## src/rtl/reg_desloc_univ_if.sv

```systemverilog
// reg_desloc_univ_if: bus for the universal register; master drives En/Mode/D/SinR/SinL, slave returns Q/SoutR/SoutL/Zero
interface reg_desloc_univ_if #(parameter int WIDTH = 8);
  logic             En;
  logic [2:0]       Mode;
  logic [WIDTH-1:0] D;
  logic             SinR;
  logic             SinL;
  logic [WIDTH-1:0] Q;
  logic             SoutR;
  logic             SoutL;
  logic             Zero;
  modport master (output En, Mode, D, SinR, SinL, input Q, SoutR, SoutL, Zero);
  modport slave (input En, Mode, D, SinR, SinL, output Q, SoutR, SoutL, Zero);
endinterface

```

## src/rtl/reg_desloc_univ.sv

```systemverilog
// reg_desloc_univ: WIDTH-bit hold/shift/rotate/load/clear/invert register; ports Clk, Reset (sync, active-high), bus (En, Mode, D, SinR, SinL in; Q, SoutR, SoutL, Zero out)
module reg_desloc_univ #(
  parameter int          WIDTH       = 8,
  parameter logic [31:0] RESET_VALUE = '0
) (
  input logic               Clk,
  input logic               Reset,
  reg_desloc_univ_if.slave  bus
);
  logic [WIDTH-1:0] q_q, q_d;
  logic             sout_r_q, sout_r_d, sout_l_q, sout_l_d;
  logic [2:0]       m;
  always_comb begin
    m        = bus.Mode;
    q_d      = !bus.En        ? q_q :
               m == 3'b001    ? {bus.SinR, q_q[WIDTH-1:1]} :
               m == 3'b010    ? {q_q[WIDTH-2:0], bus.SinL} :
               m == 3'b011    ? {q_q[0], q_q[WIDTH-1:1]} :
               m == 3'b100    ? {q_q[WIDTH-2:0], q_q[WIDTH-1]} :
               m == 3'b101    ? bus.D :
               m == 3'b110    ? '0 :
               m == 3'b111    ? ~q_q : q_q;
    sout_r_d = bus.En && (m == 3'b001 || m == 3'b011) ? q_q[0] : sout_r_q;
    sout_l_d = bus.En && (m == 3'b010 || m == 3'b100) ? q_q[WIDTH-1] : sout_l_q;
  end
  always_ff @(posedge Clk) begin
    if (Reset) begin
      q_q      <= RESET_VALUE[WIDTH-1:0];
      sout_r_q <= 1'b0;
      sout_l_q <= 1'b0;
    end else begin
      q_q      <= q_d;
      sout_r_q <= sout_r_d;
      sout_l_q <= sout_l_d;
    end
  end
  assign bus.Q     = q_q;
  assign bus.SoutR = sout_r_q;
  assign bus.SoutL = sout_l_q;
  assign bus.Zero  = (q_q == '0);
endmodule
```

## src/flat_wrapper.sv

```systemverilog
// flat-port wrapper written by rule: the top's interface ports become plain ports
module reg_desloc_univ_flat 
#(
  parameter int          WIDTH       = 8,
  parameter logic [31:0] RESET_VALUE = '0
)
  (Clk, Reset, bus_En, bus_Mode, bus_D, bus_SinR, bus_SinL, bus_Q, bus_SoutR, bus_SoutL, bus_Zero);
  reg_desloc_univ_if #(.WIDTH(WIDTH)) bus_i ();
  input logic Clk;
  input logic Reset;
  input wire logic [$bits(bus_i.En)-1:0] bus_En;
  input wire logic [$bits(bus_i.Mode)-1:0] bus_Mode;
  input wire logic [$bits(bus_i.D)-1:0] bus_D;
  input wire logic [$bits(bus_i.SinR)-1:0] bus_SinR;
  input wire logic [$bits(bus_i.SinL)-1:0] bus_SinL;
  output wire logic [$bits(bus_i.Q)-1:0] bus_Q;
  output wire logic [$bits(bus_i.SoutR)-1:0] bus_SoutR;
  output wire logic [$bits(bus_i.SoutL)-1:0] bus_SoutL;
  output wire logic [$bits(bus_i.Zero)-1:0] bus_Zero;
  assign bus_i.En = bus_En;
  assign bus_i.Mode = bus_Mode;
  assign bus_i.D = bus_D;
  assign bus_i.SinR = bus_SinR;
  assign bus_i.SinL = bus_SinL;
  assign bus_Q = bus_i.Q;
  assign bus_SoutR = bus_i.SoutR;
  assign bus_SoutL = bus_i.SoutL;
  assign bus_Zero = bus_i.Zero;
  reg_desloc_univ #(.WIDTH(WIDTH), .RESET_VALUE(RESET_VALUE)) u_core (.Clk(Clk), .Reset(Reset), .bus(bus_i));
endmodule
```

## config.mk

```make
export PLATFORM = ihp-sg13g2
export DESIGN_NAME = reg_desloc_univ_flat
export DESIGN_NICKNAME = d
export VERILOG_FILES = /design/src/rtl/reg_desloc_univ_if.sv /design/src/rtl/reg_desloc_univ.sv /design/src/flat_wrapper.sv
export SDC_FILE = /design/constraint.sdc
export NUM_CORES = 1
export LEC_CHECK = 0
export ABC_AREA = 1
export BUFFER_PORTS_ARGS = -buffer_cell sg13g2_buf_2
export CORE_AREA = 22 22 85 88
export CTS_CLUSTER_DIAMETER = 60
export CTS_CLUSTER_SIZE = 6
export DETAILED_ROUTE_END_ITERATION = 16
export DIE_AREA = 0 0 107 110
export GPL_TIMING_DRIVEN = 0
export PLACE_DENSITY_LB_ADDON = 0.08
export SYNTH_ARGS = -nofsm -noshare
export SYNTH_HDL_FRONTEND = slang
export SYNTH_SLANG_ARGS = --single-unit
```

## constraint.sdc

```tcl
create_clock -name Clk -period 2.3 [get_ports Clk]
set_clock_uncertainty 0.15 [all_clocks]
set_input_delay 0.345 -clock Clk [delete_from_list [all_inputs] [get_ports Clk]]
set_output_delay 0.345 -clock Clk [all_outputs]
set_load 0.005 [all_outputs]
```

Word level (Yosys, flattened, before mapping). Index checks and enable logic that the tools add are counted.

Register bits: 10. Input bits: 16. Word-level logic and storage cells: 25.

Equal/unequal tests: 7. Mux-type cells: 7. Bitwise logic cells: 1. Reductions and logical operators: 7.

Operators with widths (count): 8-bit 2-to-1 mux (7); 3-bit == test, second input constant (4); 8-bit logical NOT (1); 8-bit NOT (1); 7-bit nonzero test (1); 3-bit by 2-bit == test with 1-bit output, second input constant (2); 3-bit by 1-bit == test with 1-bit output, second input constant (1); 1-bit logical AND (2); 1-bit logical OR (2); 2-bit AND reduction (1).

Depth between registers and ports, before layout. Gate-level depths: netlist (run 1).

Depth after elaboration: 8. Gate-level depth with buffers: 10. Mapped depth without buffers: 9.

Least setup slack after synthesis (run 1). Ideal clock, no wire load.

Path type: in2reg. Start: in bus_Mode[0]. End: reg u_core.q_q[6] (netlist: u_core.bus.Q[6]). Library setup time: 121 ps. Arrival time: 864 ps. Slack: 1166 ps. Stages on the path: 10. Buffers on the path: 2. Path through: buf_16 > nand3_1 > buf_4 > nor2b_2 > nor2_1 > nand2_1 > nand2_1 > nand2_1 > nand2_2 > a21oi_2.

Cells in the longest elaborated chain, start to end: 7. Elaborated cells between the ends (all ways): 15. Classes of those cells: 7 x eq/ne; 6 x mux; 2 x reduce/logical.

RTL lines: start: declaration (RTL line flat_wrapper.sv:12) `input wire logic [$bits(bus_i.Mode)-1:0] bus_Mode;`; 3-bit == test (RTL line reg_desloc_univ.sv:21) `m == 3'b110 ? '0 :`; 8-bit 2-to-1 mux (RTL line reg_desloc_univ.sv:21); 8-bit 2-to-1 mux (RTL line reg_desloc_univ.sv:20) `m == 3'b101 ? bus.D :`; 8-bit 2-to-1 mux (RTL line reg_desloc_univ.sv:19) `m == 3'b100 ? {q_q[WIDTH-2:0], q_q[WIDTH-1]} :`; 8-bit 2-to-1 mux (RTL line reg_desloc_univ.sv:18) `m == 3'b011 ? {q_q[0], q_q[WIDTH-1:1]} :`; 8-bit 2-to-1 mux (RTL line reg_desloc_univ.sv:17) `m == 3'b010 ? {q_q[WIDTH-2:0], bus.SinL} :`; 8-bit 2-to-1 mux (RTL line reg_desloc_univ.sv:16) `m == 3'b001 ? {bus.SinR, q_q[WIDTH-1:1]} :`; end signal: assignment (RTL line reg_desloc_univ.sv:28) `q_q <= RESET_VALUE[WIDTH-1:0];`; end signal: assignment (RTL line reg_desloc_univ.sv:32) `q_q <= q_d;`; end: declaration (RTL line reg_desloc_univ.sv:10) `logic [WIDTH-1:0] q_q, q_d;`.

Parallel ways exist; a longest one is shown, timed or not. A chain may end at the register's enable or synchronous reset.

Worst setup path in the final report (run 1).
Start: reg u_core.q_q[7] (netlist: u_core.bus.Q[7]). End: out bus_Zero.

Cells in the longest elaborated chain, start to end: 1.

RTL lines: 8-bit logical NOT (RTL line reg_desloc_univ.sv:40) `assign bus.Zero = (q_q == '0);`; end: declaration (RTL line flat_wrapper.sv:19) `output wire logic [$bits(bus_i.Zero)-1:0] bus_Zero;`.

Every way passes these cells.

==> results of run 1 <==
-- through the flow --
stage	utilization	hold slack (ns)	power, mW	setup slack [ns]
floorplan	-	0.123	0.317	1.17
global placement	0.443	0.130	0.354	0.968
detailed placement	0.447	0.128	0.355	0.843
CTS	0.454	0.144	0.413	0.934
global route	0.454	0.160	0.429	0.863
finish	0.454	0.139	0.409	0.958
-- registers in the layout (all words and copies together) (netlist names) --
| signal | flops |
|---|---|
| u_core.bus.Q | 8 |
| u_core.bus.SoutR | 1 |
| u_core.bus.SoutL | 1 |
-- final cells by class --
cell class / count / area [um2] / share of cell area
multi-input combinational: 86 / 809 / 0.442
sequential: 10 / 490 / 0.267
timing repair buffer: 27 / 241 / 0.132
inverter: 19 / 132 / 0.0723
tie: 10 / 72.6 / 0.0396
buffer: 2 / 59.9 / 0.0327
clock buffer: 3 / 27.2 / 0.0149
-- worst register-to-register path: cells and delay by family, from the launching register on --
kind | cells | stage delay, ns
AO/OA/AOI/OAI | 3 | 0.33
flip-flops | 1 | 0.25
buffers and inverters | 1 | 0.08
-- cells by family (layout without fill, tap and decap cells) --
group                  count (synthesis)  in the layout
AO/OA/AOI/OAI                         34             34
buffers and inverters                 21             51
flip-flops                            10             10
other                                  1             10
AND/OR/NAND/NOR                       52             52
-- cells in the final DEF, fill, tap and decap left out, types with 2 or more instances in the layout --
cell type	Yosys	layout
nor2_2	2	2
nor2_1	3	3
inv_1	15	15
a21oi_2	5	5
dfrbpq_1	10	10
nor4_1	2	2
nand4_1	2	2
nand2b_1	2	2
a22oi_1	3	3
buf_2	0	28
inv_4	3	3
a221oi_1	3	3
tiehi	1	10
buf_1	0	2
nand2_1	26	26
o21ai_1	12	12
nand3_1	7	7
nand2_2	4	4
a21oi_1	11	11
-- report_power, final --
group          switching [mW]  internal (mW)
logic                  0.0518         0.0401
registers             0.00937          0.249
clock network          0.0322         0.0259
total                  0.0933          0.315
-- routing by layer --
metal	routed length, um	global-route usage
Metal2	1750	0.0935
Metal3	1600	0.0688
Metal4	4	0
Metal5	0	0
-- worst paths after layout --
| path | startpoint | end | slack [ns] | cells past startpoint |
|---|---|---|---|---|
| worst max register to register | u_core.bus.Q[0] | u_core.bus.Q[1] | 1.37 | 4 |
| worst min register to register | u_core.bus.SoutL | u_core.bus.SoutL | 0.14 | 2 |
| worst min-delay path | u_core.bus.SoutL | u_core.bus.SoutL | 0.14 | 2 |
| worst max-delay path | u_core.bus.Q[7] | bus_Zero | 0.96 | 4 |
==> flow_summary.ini, run 1 <==
[timing]
tns_ns = 0
drv_fanout = 0
drv_slew = 0
setup_viol = 0
relSlewSlack = 0.916
post-route-period-util = 0.583
fmax_mhz = 745
hold_violations = 0
min_period_ns = 1.34
tightest_slew_ns = 0.210
rsz0062_at_grt = false

[drt]
drtIter0Drc = 60
vias = 876
final_antenna_net_count = 0
routed_wl_mm = 3.36
post_drt_wl_per_cell_um = 21.4
viasPerCell = 5.58
drc = 0
dr.pass1.iters = 4

[synth]
yosys.area_share.xor_xnor = 0
synth_area_um2 = 1500
yosysSeqAreaShare = 0.327
synth_compound_area_frac = 0.238
synthMuxAreaShare = 0
synth_comb_area_leader = simple AND/OR/NAND/NOR gates
yosysMostFrequentCell = nand2_1
netlist_top_cells_area = dfrbpq_1 33%, nand2_1 13%, o21ai_1 7.3%, a21oi_1 6.7%, inv_1 5.4%
yosysTopAreaCellShare = 0.327
synth_common_cells = 26 x nand2_1, 15 x inv_1, 12 x o21ai_1, 11 x a21oi_1, 10 x dfrbpq_1
ys_types = 24
synthSimpleGateAreaFrac = 0.301
ys.flop_type = dfrbpq_1
yosys_warnings = 1
synth_area_per_cell_um2 = 12.7
netlist.top_cell.by_area = dfrbpq_1
ys_seq_elements = 10
synthCells = 118

[worst_setup_path]
cp_num_buf_inv = 2
path_cells = inv_1 > nand4_1 > nor4_1 > buf_2
critPathLaunchType = flop
cp.required_ns = 1.80
setup.worst_path.end_class = output port
slowest_delay_ns = 0.24
critical_path.max_fanout = 6
worst_path_max_delay_cell = dfrbpq_1
timing_worst_setup_path_type = flop to output port
crit_family = simple AND/OR/NAND/NOR gates
crit_arrival_ns = 0.85

[grt]
grt_pass1_vias = 903
overflow = 0
grt_pass1_wl_mm = 5.21
grt_use_total = 0.0400
antenna_found_initial = 0
grt_max_degree = 9

[cells_and_area]
diodes = 0
fin_area_um2 = 1830
area_delta_synth_final_pct = 22.3
final_nets = 175
nFillCells = 274
drive_gt1_frac = 0.299
layout.cells.non_filler = 157

[place]
dp.cells = 154
placed_cell_area_um2 = 1810
place_hpwl_mm = 2.83
port_buffers = 25
gp_congestion = 0.491

[cts]
hold_buffers = 0
h-tree-depth = 1
cts_tree = done
cts.clk_slew.worst_paths_ns = 0.05
cts_sinks = 10
clkLatencyLatePin_ns = 0.15
cts_buffers = 3
cts_max_path_buffers = 2
postCtsSetupBuffers = 0
cts_root_buf = buf_2
cts_resized = 0

[run_status]
status = completed

[die]
die_w_um = 107
die_h_um = 110
ioPinCount = 27
tapCellCount = 0
rows = 17
core_um2 = 4040
die_area_um2 = 11800
start_util = 0.371

[pwr]
p_leak_nw = 144
power_density_nw_per_um2 = 223
irDropWorstVdd_uv = 1940

[job]
drv_cap = 0

[min_path]
hold_class = flop to flop
Note: power is estimated with default switching activity, not from simulation.
==> inputs of run 2 (changes only) <==
- ABC_AREA: 1 -> 0
- clock period: 2.3 -> 1.2 ns (I/O delays scaled with it)
==> run 2 against run 1 <==
  * Routed wire length increased by 7.3%
  * Clock-buffer cell count stayed put
  * Sequential share of layout area down 1.5 points
  * Cell count decreased by 0.64%
  * Sequential cell count unchanged
  * Power is 95% higher
  * Area after synthesis is 2.2% lower
  * Register-to-register slack got worse by 1.1 ns
  * Non-clock buffer count increased by 17
  * Sequential power grew 89%
  * Combinational power is 94% higher
  * Clock power up 120%
  * Critical path type is now input port to flop
  * Highest routed layer unchanged
==> flow_summary.ini, run 2 <==
[timing]
timing.hold.ws_ns = 0.0850
drv_slew = 0
fmax_mhz = 856
hold_violations = 0
tightest_slew_ns = 0.180
drv_fanout = 0
min_period_ns = 1.17
rsz0062_at_grt = false
relSlewSlack = 0.928
post-route-period-util = 0.974
setup_viol = 0

[synth]
ys_types = 27
ys.flop_type = dfrbpq_1
netlist_top_cells_area = dfrbpq_1 33%, o21ai_1 6.2%, a221oi_1 5.0%, mux2_1 5.0%, or2_1 5.0%
synth_common_cells = 10 x dfrbpq_1, 10 x o21ai_1, 8 x nor2_1, 8 x or2_1, 7 x nand2b_1
synthCells = 106
yosys_warnings = 1
synth_area_per_cell_um2 = 13.8
synth_area_um2 = 1470
ys_seq_elements = 10
yosysTopAreaCellShare = 0.334
yosysSeqAreaShare = 0.334
netlist.top_cell.by_area = dfrbpq_1

[cells_and_area]
diodes = 0
drive_gt1_frac = 0.263
final_common_cell = buf_2
area_delta_synth_final_pct = 32.3
final_nets = 174
fin_area_um2 = 1940
final_cell_mix = 31 x buf_2, 11 x buf_1, 10 x o21ai_1, 10 x dfrbpq_1, 10 x tiehi
largest_reg_flops = 8

[cts]
cts_buffers = 3
cts_max_path_buffers = 2
clkLatencyLatePin_ns = 0.17
h-tree-depth = 1
cts_root_buf = buf_2
cts.clk_slew.worst_paths_ns = 0.07
cts_tree = done
cts_sinks = 10

[run_status]
status = completed

[place]
gp_congestion = 0.490
place_hpwl_mm = 2.78
port_buffers = 24
placed_cell_area_um2 = 1810

[worst_setup_path]
critical_path.max_fanout = 8
path_common_cell = buf_1
cp_num_buf_inv = 6
slowest_delay_ns = 0.20
crit_arrival_ns = 1.07
path_cells = buf_8 > buf_4 > or2_1 > o21ai_1 > buf_1 > buf_1 > buf_1 > buf_1 > or4_1 > a21oi_1
setup.worst_path.end_class = flop
crit_family = buffers and inverters
worst_path_max_delay_cell = or4_1
timing_worst_setup_path_type = input port to flop
critPathLaunchType = input port
cp.required_ns = 1.10

[pwr]
irDropWorstVdd_uv = 2350
power_density_nw_per_um2 = 411
p_leak_nw = 138

[die]
core_um2 = 4040
die_w_um = 107
die_h_um = 110
tapCellCount = 0
die_area_um2 = 11800
ioPinCount = 27
start_util = 0.363
rows = 17

[drt]
final_antenna_net_count = 0
metal4_length_um = 131
drc = 0
post_drt_wl_per_cell_um = 23.1
route.metal3.wl_mm = 1.65
metal2_length_mm = 1.82
routed_wl_mm = 3.60
dr.pass1.iters = 4
viasPerCell = 5.38
vias = 840
drtIter0Drc = 88

[grt]
antenna_found_initial = 0
grt_pass1_wl_mm = 5.47
grt_pass1_vias = 892
overflow = 0
grt_use_total = 0.0428
grt_max_degree = 9

[min_path]
hold_class = input port to flop

[job]
drv_cap = 0
==> run 2: cell types whose count changed after synthesis, sizes merged, moves of 3 or more <==
cell	previous run	this run
a21oi	16	6
inv	19	5
nor2	5	8
nand2	30	4
buf	2	8
nand2b	2	7
nand3b	1	4
nor2b	1	7
mux2	0	4
or2	0	8
==> run 2: area by class of cell <==
type | instances | area (um2)
plain buffers | 8 | 103
flip-flops and latches | 10 | 490
repair buffers | 38 | 359
clock buffers | 3 | 27.2
inverters | 5 | 27.2
tie cells | 10 | 72.6
fillers | 267 | 2100
multi-input cells | 82 | 860
==> run 2: kinds of logic (layout without fill, tap and decap cells) <==
logic type      count (synthesis)  in the layout  share of synthesized area
xor+xnor                        1              1                    0.00990
mux                             4              4                     0.0495
flops                          10             10                      0.334
other cells                     1             10                    0.00495
compound gates                 24             24                      0.173
buf+inv                        13             54                     0.0891
simple gates                   53             53                      0.339
==> run 2: layer usage <==
layer | up-vias | part of all wire | global-route usage
Metal4 | 0 | 0.036 | 0
Metal3 | 18 | 0.46 | 0.0713
Metal5 | - | 0 | 0
Metal2 | 355 | 0.51 | 0.103
Metal1 | 467 | - | -
==> run 2: final timing paths <==
path              slack [ns]          endpoint  cells after the start        startpoint
setup / recovery        0.03   u_core.bus.Q[1]                     10       bus_Mode[1]
hold / removal          0.09   u_core.bus.Q[2]                      3             Reset
setup reg to reg        0.25   u_core.bus.Q[0]                      4   u_core.bus.Q[0]
hold reg to reg         0.16  u_core.bus.SoutR                      2  u_core.bus.SoutR
==> run 2: worst min-delay path, cell delays in order <==
cell and delay [ns]:
buf_2 0.06, buf_2 0.09, a221oi_1 0.04
==> run 2: report_power, final <==
group / internal, mW / switching [mW]
registers: 0.471 / 0.0191
logic: 0.0994 / 0.0789
clock network: 0.0501 / 0.0774
total: 0.621 / 0.175
==> run 2: what timing repair did <==
| action | 4_1_cts | 5_1_grt |
|---|---|---|
| setup endpoints to repair | 7 | 7 |
| endpoints found under the hold margin | 0 | 0 |
| gates resized for setup | 6 | 6 |
| setup buffers | 5 | 1 |
| pin swaps | 1 | 4 |
| hold buffers | 0 | 0 |
==> run 2: per-stage QoR <==
stage                     cells  setup TNS, ns  setup WS [ns]  total power [mW]  utilization
after floorplan             115              0          0.117             0.595            -
after global placement      139       -0.00168       -0.00168             0.654        0.433
after detailed placement    147          -2.09         -0.338             0.660        0.447
after CTS                   155              0        0.00413             0.792        0.467
after global routing        156              0         0.0158             0.837        0.480
final                       156              0         0.0311             0.796        0.480
